--- src/rtl/key_led_pkg.sv ---
// Purpose: shared mode encodings, default timing constants and the mode-advance helper for the key/LED controller.
// Latency: none (declarations only).
// Backpressure: none.
package key_led_pkg;

  // Mode encodings exactly as driven on the 2-bit mode output.
  typedef enum logic [1:0] {
    MODE_OFF  = 2'b00,
    MODE_ON   = 2'b01,
    MODE_SLOW = 2'b10,
    MODE_FAST = 2'b11
  } mode_t;

  // Defaults for a 50 MHz board clock.
  localparam int DB_CNT_MAX_DEF   = 999_999;     // 20 ms hold
  localparam int SLOW_CNT_MAX_DEF = 24_999_999;  // 0.5 s half-period
  localparam int FAST_CNT_MAX_DEF = 4_999_999;   // 0.1 s half-period
  localparam int CNT_W_DEF        = 25;

  // One step around the ring OFF -> ON -> SLOW -> FAST -> OFF.
  function automatic mode_t next_mode(input mode_t cur);
    case (cur)
      MODE_OFF:  next_mode = MODE_ON;
      MODE_ON:   next_mode = MODE_SLOW;
      MODE_SLOW: next_mode = MODE_FAST;
      default:   next_mode = MODE_OFF;
    endcase
  endfunction

endpackage

--- src/rtl/key_debounce.sv ---
// Purpose: synchronise and debounce an active-low key; one-cycle strobe per debounced press.
// Latency: press_pulse rises DB_CNT_MAX+3 edges after key_in is first sampled low.
// Backpressure: none; free-running, the strobe is never held.
//
// Ports:
//   sys_clk     system clock, rising edge
//   sys_rst     asynchronous active-high reset
//   key_in      raw key pin, asynchronous, 0 = pressed
//   key_stable  debounced key level, 1 = released
//   press_pulse one-cycle strobe on each debounced 1->0 transition
module key_debounce #(
  parameter int DB_CNT_MAX = 999_999,
  parameter int CNT_W      = 25
) (
  input  logic sys_clk,
  input  logic sys_rst,
  input  logic key_in,
  output logic key_stable,
  output logic press_pulse
);

  localparam logic [CNT_W-1:0] DB_MAX = CNT_W'(DB_CNT_MAX);

  logic             sync_a;
  logic             key_s;
  logic             stable_d;
  logic [CNT_W-1:0] db_cnt;

  always_ff @(posedge sys_clk or posedge sys_rst) begin
    if (sys_rst) begin
      sync_a      <= 1'b1;
      key_s       <= 1'b1;
      key_stable  <= 1'b1;
      stable_d    <= 1'b1;
      db_cnt      <= '0;
      press_pulse <= 1'b0;
    end else begin
      sync_a <= key_in;
      key_s  <= sync_a;

      // Any return to the accepted level restarts the hold window, so a
      // bounce shorter than DB_CNT_MAX+1 cycles never gets through.
      if (key_s == key_stable) begin
        db_cnt <= '0;
      end else if (db_cnt == DB_MAX) begin
        key_stable <= key_s;
        db_cnt     <= '0;
      end else begin
        db_cnt <= db_cnt + 1'b1;
      end

      // Falling edge of the debounced level only; release gives no strobe.
      stable_d    <= key_stable;
      press_pulse <= stable_d & ~key_stable;
    end
  end

endmodule

--- src/rtl/key_led_ctrl.sv ---
// Purpose: step LED mode OFF/ON/BLINK_SLOW/BLINK_FAST on each debounced key press and drive the LED.
// Latency: mode updates 1 edge after press_pulse; led_out follows mode/phase 1 edge later.
// Backpressure: none; every press_pulse is consumed in the cycle it appears.
//
// Ports:
//   sys_clk     system clock, rising edge
//   sys_rst     asynchronous active-high reset
//   key_in      raw key pin, 0 = pressed
//   led_out     registered LED drive, 1 = lit
//   mode        current mode: 00 OFF, 01 ON, 10 BLINK_SLOW, 11 BLINK_FAST
//   press_pulse one-cycle strobe per debounced press
module key_led_ctrl
  import key_led_pkg::*;
#(
  parameter int DB_CNT_MAX   = DB_CNT_MAX_DEF,
  parameter int SLOW_CNT_MAX = SLOW_CNT_MAX_DEF,
  parameter int FAST_CNT_MAX = FAST_CNT_MAX_DEF,
  parameter int CNT_W        = CNT_W_DEF
) (
  input  logic       sys_clk,
  input  logic       sys_rst,
  input  logic       key_in,
  output logic       led_out,
  output logic [1:0] mode,
  output logic       press_pulse
);

  localparam logic [CNT_W-1:0] SLOW_MAX = CNT_W'(SLOW_CNT_MAX);
  localparam logic [CNT_W-1:0] FAST_MAX = CNT_W'(FAST_CNT_MAX);

  mode_t            state;
  logic [CNT_W-1:0] blink_cnt;
  logic [CNT_W-1:0] blink_max;
  logic             phase;
  // Debounced level is not needed here; kept named for probing.
  logic             key_level_unused;

  key_debounce #(
    .DB_CNT_MAX (DB_CNT_MAX),
    .CNT_W      (CNT_W)
  ) u_debounce (
    .sys_clk     (sys_clk),
    .sys_rst     (sys_rst),
    .key_in      (key_in),
    .key_stable  (key_level_unused),
    .press_pulse (press_pulse)
  );

  assign mode = state;

  always_comb begin
    blink_max = SLOW_MAX;
    if (state == MODE_FAST) blink_max = FAST_MAX;
  end

  always_ff @(posedge sys_clk or posedge sys_rst) begin
    if (sys_rst) begin
      state     <= MODE_OFF;
      blink_cnt <= '0;
      phase     <= 1'b0;
      led_out   <= 1'b0;
    end else begin
      // A press takes priority over a coincident blink wrap so every new
      // mode starts from a fresh, lit half-period.
      if (press_pulse) begin
        state     <= next_mode(state);
        blink_cnt <= '0;
        phase     <= 1'b1;
      end else if (state == MODE_SLOW || state == MODE_FAST) begin
        if (blink_cnt == blink_max) begin
          blink_cnt <= '0;
          phase     <= ~phase;
        end else begin
          blink_cnt <= blink_cnt + 1'b1;
        end
      end else begin
        blink_cnt <= '0;
      end

      case (state)
        MODE_OFF: led_out <= 1'b0;
        MODE_ON:  led_out <= 1'b1;
        default:  led_out <= phase;
      endcase
    end
  end

endmodule

--- config.mk ---
export PLATFORM = ihp-sg13g2
export DESIGN_NAME = key_led_ctrl
export DESIGN_NICKNAME = d
export VERILOG_FILES = /design/src/rtl/key_led_pkg.sv /design/src/rtl/key_debounce.sv /design/src/rtl/key_led_ctrl.sv
export SDC_FILE = /design/constraint.sdc
export NUM_CORES = 1
export LEC_CHECK = 0
export ABC_CLOCK_PERIOD_IN_PS = 4000
export BUFFER_PORTS_ARGS = -buffer_cell sg13g2_buf_2
export CORE_ASPECT_RATIO = 0.9
export CORE_UTILIZATION = 55
export DETAILED_ROUTE_END_ITERATION = 10
export GPL_TIMING_DRIVEN = 0
export HOLD_SLACK_MARGIN = 0.15
export PLACE_DENSITY = 0.83
export RECOVER_POWER = 25
export SYNTH_ARGS = -nofsm -noshare
export SYNTH_HDL_FRONTEND = slang
export SYNTH_SLANG_ARGS = --single-unit
--- constraint.sdc ---
create_clock -name sys_clk -period 4 [get_ports sys_clk]
set_clock_uncertainty 0.15 [all_clocks]
set_input_delay 0.8 -clock sys_clk [delete_from_list [all_inputs] [get_ports sys_clk]]
set_output_delay 0.8 -clock sys_clk [all_outputs]
set_load 0.1 [all_outputs]
--- ihp-sg13g2_excerpts/config.mk ---
# From ihp-sg13g2/config.mk (excerpt)
# A value set with ?= is a default, which the design's own settings replace.
export DONT_USE_CELLS += \
sg13g2_lgcp_1 \
sg13g2_sighold \
sg13g2_slgcp_1 \
sg13g2_dfrbp_2
export IO_PLACER_V ?= Metal2
export IO_PLACER_H ?= Metal3
export MIN_ROUTING_LAYER    ?= Metal2
export MAX_ROUTING_LAYER    ?= Metal5
--- ihp-sg13g2_excerpts/tech.lef ---
# From ihp-sg13g2/lef/sg13g2_tech.lef (excerpt)
LAYER Metal2
  TYPE ROUTING ;
  DIRECTION VERTICAL ;
  PITCH 0.48 ;
  WIDTH 0.20 ;
END Metal2
LAYER Metal3
  TYPE ROUTING ;
  DIRECTION HORIZONTAL ;
  PITCH 0.42 ;
  WIDTH 0.20 ;
END Metal3
LAYER Metal4
  TYPE ROUTING ;
  DIRECTION VERTICAL ;
  PITCH 0.48 ;
  WIDTH 0.20 ;
END Metal4
LAYER Metal5
  TYPE ROUTING ;
  DIRECTION HORIZONTAL ;
  PITCH 0.42 ;
  WIDTH 0.20 ;
END Metal5
# From ihp-sg13g2/lef/sg13g2_stdcell.lef (excerpt)
SITE CoreSite
  CLASS CORE ;
  SIZE 0.48 BY 3.78 ;
END CoreSite
--- ihp-sg13g2_excerpts/setRC.tcl ---
# From ihp-sg13g2/setRC.tcl (excerpt)
# Resistance in kohm and capacitance in pF, per um of wire. Final timing uses extracted values instead.
set_layer_rc -layer Metal2 -resistance 2.53519E-03 -capacitance 1.69121E-04
set_layer_rc -layer Metal3 -resistance 1.54329E-03 -capacitance 1.82832E-04
set_layer_rc -layer Metal4 -resistance 6.31424E-04 -capacitance 1.66454E-04
set_layer_rc -layer Metal5 -resistance 6.84051E-04 -capacitance 8.57431E-05
set_wire_rc -signal -resistance 2.07259E-03 -capacitance 1.73072E-04
set_wire_rc -clock -resistance 2.48603E-03 -capacitance 1.44812E-04
--- ihp-sg13g2_excerpts/cells.lib ---
/* An excerpt, not the whole library; the values are those that the flow read. Cells: for some kinds
   of gate, the type with the most instances after synthesis of run 1. It also covers part of the
   worst setup path after layout of run 1. Delay tables are given for some arcs of that path.
   Further tables are examples, with their first few index points only. Other cells, attributes and
   tables are omitted. */
/* ihp-sg13g2/lib/sg13g2_stdcell_typ_1p20V_25C.lib */
library (sg13g2_stdcell_typ_1p20V_25C) {
  delay_model : table_lookup;
  capacitive_load_unit (1,pf);
  leakage_power_unit : "1pW";
  time_unit : "1ns";
  voltage_unit : "1V";
  nom_temperature : 25;
  nom_voltage : 1.2;
  operating_conditions (sg13g2_stdcell_typ_1p20V_25C) {
    process : 1;
    temperature : 25;
    voltage : 1.2;
  }
  lu_table_template (TIMING_DELAY_7x7ds1) {
    variable_1 : input_net_transition;
    variable_2 : total_output_net_capacitance;
  }
  power_lut_template (passive_POWER_7x1ds1) {
    variable_1 : input_transition_time;
  }
  cell (sg13g2_dfrbpq_1) {
    area : 48.9888;
    cell_leakage_power : 510.516;
    pin (Q) {
      direction : "output";
      function : "IQ";
    }
    pin (CLK) {
      direction : "input";
      capacitance : 0.00276968;
      internal_power () {
        rise_power (passive_POWER_7x1ds1) {
          index_1 ("0.0186, 0.0966, 0.174");
          values ( \
            "0.0110468, 0.0106605, 0.0106869" \
          );
        }
      }
    }
    pin (D) {
      direction : "input";
      capacitance : 0.00141962;
    }
    pin (RESET_B) {
      direction : "input";
      capacitance : 0.00508666;
    }
    ff (IQ,IQN) {
      clear : "RESET_B'";
      clocked_on : "CLK";
      next_state : "D";
    }
  }
  cell (sg13g2_nand4_1) {
    area : 10.8864;
    cell_leakage_power : 91.5718;
    pin (Y) {
      direction : "output";
      function : "!(A*B*C*D)";
      timing () {
        related_pin : "A";
        timing_sense : negative_unate;
        timing_type : combinational;
        cell_fall (TIMING_DELAY_7x7ds1) {
          index_1 ("0.0186, 0.0966, 0.174, 0.3294, 0.6408, 1.263, 2.5074");
          index_2 ("0.001, 0.0234, 0.039, 0.0648, 0.108, 0.18, 0.3");
          values ( \
            "0.0571422, 0.23621, 0.358715, 0.560983, 0.899797, 1.46363, 2.40448", \
            "0.0832838, 0.269501, 0.392465, 0.595222, 0.934148, 1.49842, 2.43911", \
            "0.101703, 0.302745, 0.426483, 0.629321, 0.968394, 1.53301, 2.47339", \
            "0.128065, 0.362824, 0.492718, 0.69756, 1.03638, 1.60097, 2.54196", \
            "0.166688, 0.458366, 0.607765, 0.829731, 1.17673, 1.74079, 2.68016", \
            "0.222943, 0.598115, 0.783269, 1.04512, 1.43144, 2.02012, 2.9652", \
            "0.306275, 0.798252, 1.03454, 1.36326, 1.83016, 2.50546, 3.51282" \
          );
        }
      }
    }
    pin (A) {
      direction : "input";
      capacitance : 0.00287103;
    }
    pin (B) {
      direction : "input";
      capacitance : 0.00301034;
    }
    pin (C) {
      direction : "input";
      capacitance : 0.00302907;
    }
    pin (D) {
      direction : "input";
      capacitance : 0.00299934;
    }
  }
  cell (sg13g2_nor2_1) {
    area : 7.2576;
    cell_leakage_power : 82.9235;
    pin (Y) {
      direction : "output";
      function : "!(A+B)";
      timing () {
        related_pin : "A";
        timing_sense : negative_unate;
        timing_type : combinational;
        cell_fall (TIMING_DELAY_7x7ds1) {
          index_1 ("0.0186, 0.0966, 0.174, 0.3294, 0.6408, 1.263, 2.5074");
          index_2 ("0.001, 0.0234, 0.039, 0.0648, 0.108, 0.18, 0.3");
          values ( \
            "0.025147, 0.0766595, 0.111257, 0.168277, 0.263659, 0.422567, 0.687349", \
            "0.0514367, 0.123247, 0.160424, 0.218452, 0.313842, 0.472716, 0.7375", \
            "0.0665129, 0.158645, 0.202051, 0.265063, 0.362905, 0.521918, 0.786488", \
            "0.0866908, 0.21205, 0.267323, 0.343777, 0.45335, 0.618683, 0.883989", \
            "0.113926, 0.290583, 0.365769, 0.466, 0.602317, 0.793894, 1.07699", \
            "0.148626, 0.400171, 0.507214, 0.64446, 0.829718, 1.07396, 1.41199", \
            "0.191444, 0.541828, 0.697173, 0.897456, 1.15292, 1.49153, 1.93182" \
          );
        }
      }
    }
    pin (A) {
      direction : "input";
      capacitance : 0.00304068;
    }
    pin (B) {
      direction : "input";
      capacitance : 0.00291906;
    }
  }
  cell (sg13g2_o21ai_1) {
    area : 9.072;
    pin (Y) {
      direction : "output";
      function : "!((A1+A2)*B1)";
      timing () {
        related_pin : "A2";
        timing_sense : negative_unate;
        timing_type : combinational;
        cell_rise (TIMING_DELAY_7x7ds1) {
          index_1 ("0.0186, 0.0966, 0.174, 0.3294, 0.6408, 1.263, 2.5074");
          index_2 ("0.001, 0.0234, 0.039, 0.0648, 0.108, 0.18, 0.3");
          values ( \
            "0.0584838, 0.216364, 0.323736, 0.501108, 0.797254, 1.29094, 2.11355", \
            "0.0878974, 0.251992, 0.359716, 0.537206, 0.834034, 1.32767, 2.1505", \
            "0.108542, 0.286795, 0.394957, 0.572486, 0.869307, 1.3633, 2.186", \
            "0.138326, 0.351492, 0.466028, 0.646014, 0.942668, 1.43697, 2.25916", \
            "0.182284, 0.454787, 0.590403, 0.787454, 1.09313, 1.58775, 2.4096", \
            "0.246029, 0.602823, 0.773941, 1.01491, 1.36082, 1.8818, 2.7062", \
            "0.341258, 0.812032, 1.03885, 1.34698, 1.78162, 2.39048, 3.28783" \
          );
        }
      }
    }
    pin (A1) {
      direction : "input";
      capacitance : 0.00337155;
    }
    pin (A2) {
      direction : "input";
      capacitance : 0.0033406;
    }
    pin (B1) {
      direction : "input";
      capacitance : 0.00320963;
    }
  }
  cell (sg13g2_xor2_1) {
    area : 14.5152;
    cell_leakage_power : 184.817;
    pin (X) {
      direction : "output";
      function : "(A^B)";
    }
    pin (A) {
      direction : "input";
      capacitance : 0.00574527;
    }
    pin (B) {
      direction : "input";
      capacitance : 0.00513561;
    }
  }
}
# The excerpt's cells in the synthesized netlist of run 1
# synth_cells_by_type
lib_cell	n	total_area_um2
dfrbpq_1	59	2890.3
nor2_1	55	399.2
xor2_1	30	435.5
nand4_1	22	239.5
o21ai_1	3	27.2
other types (21)	112	1123.1
all cells	281	5114.8

# Worst setup path after layout of run 1, arc by arc
# With extracted wires. A load is pins plus wire; the timer also models wire resistance, so a delay can differ from the table's value at that load.
# layout_launch
kind	register to register
launch_clk_at_ns	0.3287
# layout_arcs
lib_cell	arc	edges	wire_delay_in_ns	input_transition_ns	load_cap_pF	arc_delay_ns
dfrbpq_1	CLK -> Q	rise -> rise	0.0000	0.0306	0.0252	0.2321
nand4_1	A -> Y	rise -> fall	0.0004	0.1080	0.0312	0.3355
nor2_2	A -> Y	fall -> rise	0.0006	0.3620	0.0156	0.1645
nand4_1	A -> Y	rise -> fall	0.0001	0.1212	0.0039	0.1135
o21ai_1	A2 -> Y	fall -> rise	0.0000	0.1068	0.0320	0.3160
buf_8	A -> X	rise -> rise	0.0003	0.3384	0.0172	0.1623
buf_1	A -> X	rise -> rise	0.0002	0.0371	0.0356	0.1572
nor2_1	A -> Y	rise -> fall	0.0006	0.1506	0.0056	0.0795
# layout_capture
t_arrival_ns	1.8915
required_time_ns	4.0576
setup_slack_ns	2.1661

==> impl_metrics.csv, run 1 <==
group,metric,value,unit
run_status,status,"complete, but fails checks",
run_status,violations,"fanout limit",
timing,worst_slew_pin_slew,494,ps
yosys,synth_top_area_share,0.565,
grt,grt_pass1_vias,2151,
hold_path,hp-class,"flip-flop to flip-flop",
power,finalPower,1.29,mW
yosys,muxShareOfSynthArea,0.0106,
placement,place.gp.congestion,0.461,
drt,vias,2055,
floorplanning,coreArea,8810,sq um
critical_path,cp_data_required_time,4060,ps
timing,clock.fmax,545,MHz
drt,drt-total-wl,7.30,mm
timing,slew_headroom,0.803,
timing,drv_fanout,1,
timing,rsz0062_at_grt,"false",
power,clkPwrFrac,0.365,
cts,cts_tree,"built",
cells_and_area,finalNetCount,328,
power,power.switching,0.182,mW
yosys,synthSimpleGateAreaFrac,0.244,
cts,clockBufferDepth,2,
power,p_leak,222,nW
cts,postCtsSetupBuffers,0,
critical_path,critPathCaptureType,"flip-flop",
yosys,synth_area,5110,sq um
critical_path,cp_max_fo,8,
grt,grt_first_pass_wirelength,12.4,mm
timing,final_hold_viol_count,0,
floorplanning,nWellTaps,0,
power,power_frac_comb,0.013,
floorplanning,ios,7,
timing,period_needed,1830,ps
grt,antenna_found_initial,0,
power,ir_worst_vdd,1.67,mV
power,p_int,1.11,mW
cts,cts_root_buf,"buf_4",
cts,cts_made_buffers,17,
yosys,synth_area_leaders,"dfrbpq_1 57%, xor2_1 8.5%, nor2_1 7.8%",
timing,timing.final.setup_violations,0,
yosys,synth-xor-area-share,0.139,
cells_and_area,multi_input_area,2070,sq um
critical_path,worstPathArrival,1890,ps
placement,post-dp-hpwl,5.22,mm
timing,tns,0,ps
cells_and_area,area_delta_synth_final,12.5,%
grt,grt_max_degree,17,
grt,grt.total_usage,0.0648,
drt,drtIter0Drc,86,
yosys,ys_warn_count,1,
yosys,synth_top_cell_by_area,"dfrbpq_1",
cts,clk_pin_slew,30,ps
yosys,ys_seq_area_frac,0.565,
floorplanning,start_util,0.581,
cts,htreeDepth,4,
yosys,synth-seq-cells,59,
yosys,ys_types,26,
drt,drt-pass1-iter-count,4,
timing,drv_slew,0,
cts,cts_resized,0,
power,p_seq_frac,0.621,
yosys,synth_compound_area_frac,0.0110,
cts,cts_sinks,59,
cells_and_area,regArea,2890,sq um
cts,worstSkewPairLatency,330,ps
critical_path,crit_path_start_kind,"flip-flop",
cells_and_area,final_layout_size_suffix_gt1_frac,0.0854,
yosys,synth.net_count,284,
cells_and_area,antenna_cells,0,
floorplanning,fp.dieW,137,microns
drt,antenna_left,0,
grt,overflow,0,
critical_path,worstSetupPathType,"flip-flop to flip-flop",
job,drv_cap,0,
drt,drc,0,
power,netSwitchingFraction,0.141,
power,power.density,225,nW/um^2
yosys,synth_flop_cell,"dfrbpq_1",
floorplanning,die_h,126,microns
drt,via_per_inst,6.27,
floorplanning,die_area,17300,sq um
yosys,synth_comb_area_leader,"simple AND/OR/NAND/NOR gates",
drt,wire_per_inst,22.3,microns
placement,io_buffers,6,
cells_and_area,fillers,419,
yosys,synth_cells,281,
timing,period_share,0.458,
yosys,avgSynthCellArea,18.2,sq um
floorplanning,row_count,23,
power by group through the flow:
stage	sequential [mW]	clock, mW	combinational, mW
6_report	0.803	0.472	0.0169
5_1_grt	0.803	0.504	0.0191
4_1_cts	0.803	0.479	0.0170
3_5_place_dp	0.811	0	0.0163
3_3_place_gp	0.812	0	0.0130
2_1_floorplan	0.811	0	0.00970
cell type report:
class | count | share of cell area
Buffer | 8 | 0.0136
Sequential cell | 59 | 0.502
Inverter | 14 | 0.0132
Clock inverter | 5 | 0.00473
Timing Repair Buffer | 25 | 0.0382
Clock buffer | 17 | 0.0681
Multi-Input combinational cell | 200 | 0.360
worst max-delay path: stages (launching register included):
cell and delay [ps]:
dfrbpq_1 230, nand4_1 340, nor2_2 160, nand4_1 110, o21ai_1 320, buf_8 160, buf_1 160, nor2_1 80
per-stage QoR:
step                hold WS [ps]  setup slack [ps]   util  cells  instance area, sq um
detailed placement          35.0              2160  0.600    303                  5290
finish                       157              2170  0.653    328                  5750
floorplan                   33.6              1810      -    281                  5110
CTS                          159              2150  0.653    328                  5750
global route                 175              2000  0.653    328                  5750
global placement            34.9              1390  0.587    287                  5170
cells by family (layout without fill, tap and decap cells):
kind of cell    count (synthesis)  in the layout
compound gates                  6              6
flops                          59             59
simple gates                  142            142
buf+inv                        22             69
xor+xnor                       49             49
mux                             3              3
placed cells by master (no fill, tap or decap):
| cell | count |
|---|---|
| inv_1 | 19 |
| and4_1 | 2 |
| nor4_1 | 6 |
| and2_1 | 4 |
| nor2_2 | 1 |
| xnor2_1 | 19 |
| and3_1 | 4 |
| buf_1 | 21 |
| nor2_1 | 55 |
| xor2_1 | 30 |
| buf_2 | 8 |
| nor2b_1 | 2 |
| dlygate4sd3_1 | 3 |
| or4_1 | 1 |
| dfrbpq_1 | 59 |
| or2_1 | 2 |
| nand2b_1 | 2 |
| nor3_1 | 7 |
| nor3_2 | 1 |
| buf_8 | 17 |
| buf_4 | 1 |
| mux2_1 | 3 |
| a22oi_1 | 1 |
| a21oi_1 | 2 |
| nand3_1 | 16 |
| nand2_1 | 17 |
| nand4_1 | 22 |
| o21ai_1 | 3 |
final timing paths:
kind	start	endpoint	slack, ps	depth (start not counted)
min reg2reg	u_debounce.key_stable	u_debounce.press_pulse	160	1
min	u_debounce.key_stable	u_debounce.press_pulse	160	1
min in group asynchronous	sys_rst	u_debounce.key_stable	820	4
max in group asynchronous	sys_rst	blink_cnt[0]	2520	5
max	blink_cnt[0]	blink_cnt[12]	2170	7
max reg2reg	blink_cnt[0]	blink_cnt[12]	2170	7
cells in the mapped netlist, types with 3 or more instances:
library cell / count
xor2_1: 30
nand4_1: 22
and2_1: 4
nand3_1: 16
inv_1: 14
nor4_1: 6
mux2_1: 3
nor3_1: 7
o21ai_1: 3
dfrbpq_1: 59
nor2_1: 55
xnor2_1: 19
and3_1: 4
nand2_1: 17
buf_1: 5
repair_timing:
action / 4_1_cts / 5_1_grt
endpoints found under the hold margin: 3 / 0
endpoints found under the setup margin: 0 / 0
hold buffers: 3 / 0
metal layers:
metal   up-vias  global-route usage  routed length (microns)  share of wire
Metal1     1080                   -                        -              -
Metal2      942               0.161                     3840           0.53
Metal3       33               0.104                     3300           0.45
Metal4        0                   0                      154          0.021
Metal5        -                   0                        0              0
(Power assumes the default switching activity.)
==> run 2: changes to the inputs <==
Settings changed: ABC_CLOCK_PERIOD_IN_PS 4000 to 1500, PLACE_DENSITY 0.83 to 0.86.
Clock period 4 ns to 1.5 ns, I/O delays scaled along.
==> run 2 against run 1 <==
Effect of this change: the run still ends with fanout limit unresolved; critical path depth up 1; register-to-register slack got worse by 2100 ps; flip-flop and latch count unchanged.
==> impl_metrics.csv, run 2 (same netlist as run 1, synthesis figures left out) <==
group,metric,value,unit
run_status,status,"complete, but fails checks",
run_status,violations,"fanout limit",
drt,wl_metal2,4.40,mm
cts,worstSkewPairLatency,330,ps
power,power_frac_comb,0.014,
power,power.density,586,nW/um^2
drt,drt-pass1-iter-count,5,
floorplanning,die_h,126,microns
drt,vias,2226,
power,p_seq_frac,0.603,
cts,clockBufferDepth,2,
cts,htreeDepth,4,
critical_path,critPathCaptureType,"flip-flop",
grt,grt_max_degree,17,
job,drv_cap,0,
drt,antenna_left,0,
drt,via_per_inst,6.27,
critical_path,crit_path_start_kind,"flip-flop",
timing,worst_slew_pin_slew,281,ps
placement,post-dp-hpwl,5.11,mm
power,power.switching,0.514,mW
cts,cts_sinks,59,
grt,grt_first_pass_wirelength,13.3,mm
cells_and_area,area_delta_synth_final,18.5,%
floorplanning,nWellTaps,0,
floorplanning,die_area,17300,sq um
timing,timing.final.setup_violations,0,
drt,drtIter0Drc,134,
cells_and_area,antenna_cells,0,
cells_and_area,fillers,380,
timing,rsz0062_at_grt,"true",
power,ir_worst_vdd,3.42,mV
drt,route.metal4.wl,399,microns
grt,grt_pass1_vias,2193,
cells_and_area,post-route-util,0.688,
cts,cts_root_buf,"buf_4",
timing,drv_fanout,1,
critical_path,cp_data_required_time,1560,ps
floorplanning,fp.dieW,137,microns
drt,drt-total-wl,8.23,mm
placement,place.gp.congestion,0.447,
placement,io_buffers,6,
critical_path,worstPathArrival,1510,ps
floorplanning,ios,7,
timing,final_hold_viol_count,0,
drt,wire_per_inst,23.2,microns
floorplanning,coreArea,8810,sq um
timing,tns,0,ps
cts,clk_pin_slew,30,ps
grt,overflow,0,
cells_and_area,layout_common_cells,"55 x nor2_1, 54 x dfrbpq_1, 40 x buf_1",
timing,drv_slew,0,
cts,cts_made_buffers,17,
cts,cts_tree,"built",
grt,grt.total_usage,0.0693,
drt,metal3_length,3.41,mm
hold_path,hp-class,"flip-flop to flip-flop",
power,p_int,3.04,mW
placement,dp.cells,303,
cells_and_area,final_cells,355,
cells_and_area,finalNetCount,345,
power,p_leak,209,nW
timing,clock.fmax,686,MHz
floorplanning,row_count,23,
critical_path,worstSetupPathType,"flip-flop to flip-flop",
drt,drc,0,
floorplanning,start_util,0.581,
grt,antenna_found_initial,0,
power,netSwitchingFraction,0.145,
cells_and_area,layout_commonest_cell,"nor2_1",
cells_and_area,final_layout_size_suffix_gt1_frac,0.127,
power,clkPwrFrac,0.383,
timing,period_share,0.972,
timing,period_needed,1460,ps
timing,slew_headroom,0.888,
critical_path,cp_max_fo,8,
-- run 2: routing by layer --
layer   share of wire  vias to the layer above  GRT usage
Metal1              -                     1127          -
Metal2           0.53                     1017      0.181
Metal3           0.41                       77      0.104
Metal4          0.048                        5          0
Metal5         0.0036                        -          0
-- run 2: worst max-delay path: stages, from the launching register on --
cell	delay, ps
dfrbpq_1	200
nand4_1	140
buf_4	120
nor3_2	150
buf_2	120
buf_4	110
nand4_1	140
xnor2_1	140
nor2_1	60
-- run 2: power by group through the flow --
stage / registers (mW) / logic [mW] / clock network [mW]
floorplan: 2.16 / 0.0259 / 0
global placement: 2.16 / 0.0346 / 0
detailed placement: 2.16 / 0.0440 / 0
CTS: 2.14 / 0.0471 / 1.38
global route: 2.14 / 0.0558 / 1.46
finish: 2.14 / 0.0502 / 1.36
-- run 2: path summary, 6_finish.rpt --
kind | start | endpoint | slack, ps | cells after the start
max | blink_cnt[2] | blink_cnt[22] | 40 | 8
min | blink_cnt[0] | blink_cnt[0] | 130 | 1
max reg2reg | blink_cnt[2] | blink_cnt[22] | 40 | 8
min reg2reg | blink_cnt[0] | blink_cnt[0] | 130 | 1
max in group asynchronous | sys_rst | blink_cnt[6] | 710 | 4
min in group asynchronous | sys_rst | u_debounce.db_cnt[5] | 370 | 4
-- run 2: repair_timing --
| item | 4_1_cts | 5_1_grt |
|---|---|---|
| hold endpoints to repair | 5 | 0 |
| hold buffers | 5 | 0 |
| setup endpoints to repair | 27 | 29 |
| gates resized for setup | 3 | 14 |
| setup buffers | 6 | 9 |
| pin swaps | 5 | 9 |
-- run 2: stage by stage --
stage | power, mW | area [sq um] | hold slack (ps) | setup WS, ps
global route | 3.66 | 6060 | 151 | -45.2
finish | 3.55 | 6060 | 132 | 42.4
detailed placement | 2.21 | 5290 | 35.0 | -311
CTS | 3.56 | 5930 | 168 | 2.16
floorplan | 2.19 | 5120 | 33.6 | 113
global placement | 2.20 | 5170 | 35.0 | -111
-- run 2: final cells by class --
class	count	area, sq um	share of cell area
Buffer	8	78.0	0.0129
Sequential cell	59	2900	0.478
Clock buffer	27	464	0.0766
Timing Repair Buffer	42	394	0.0650
Clock inverter	5	27.2	0.00449
Inverter	14	76.2	0.0126
Multi-Input combinational cell	200	2120	0.350
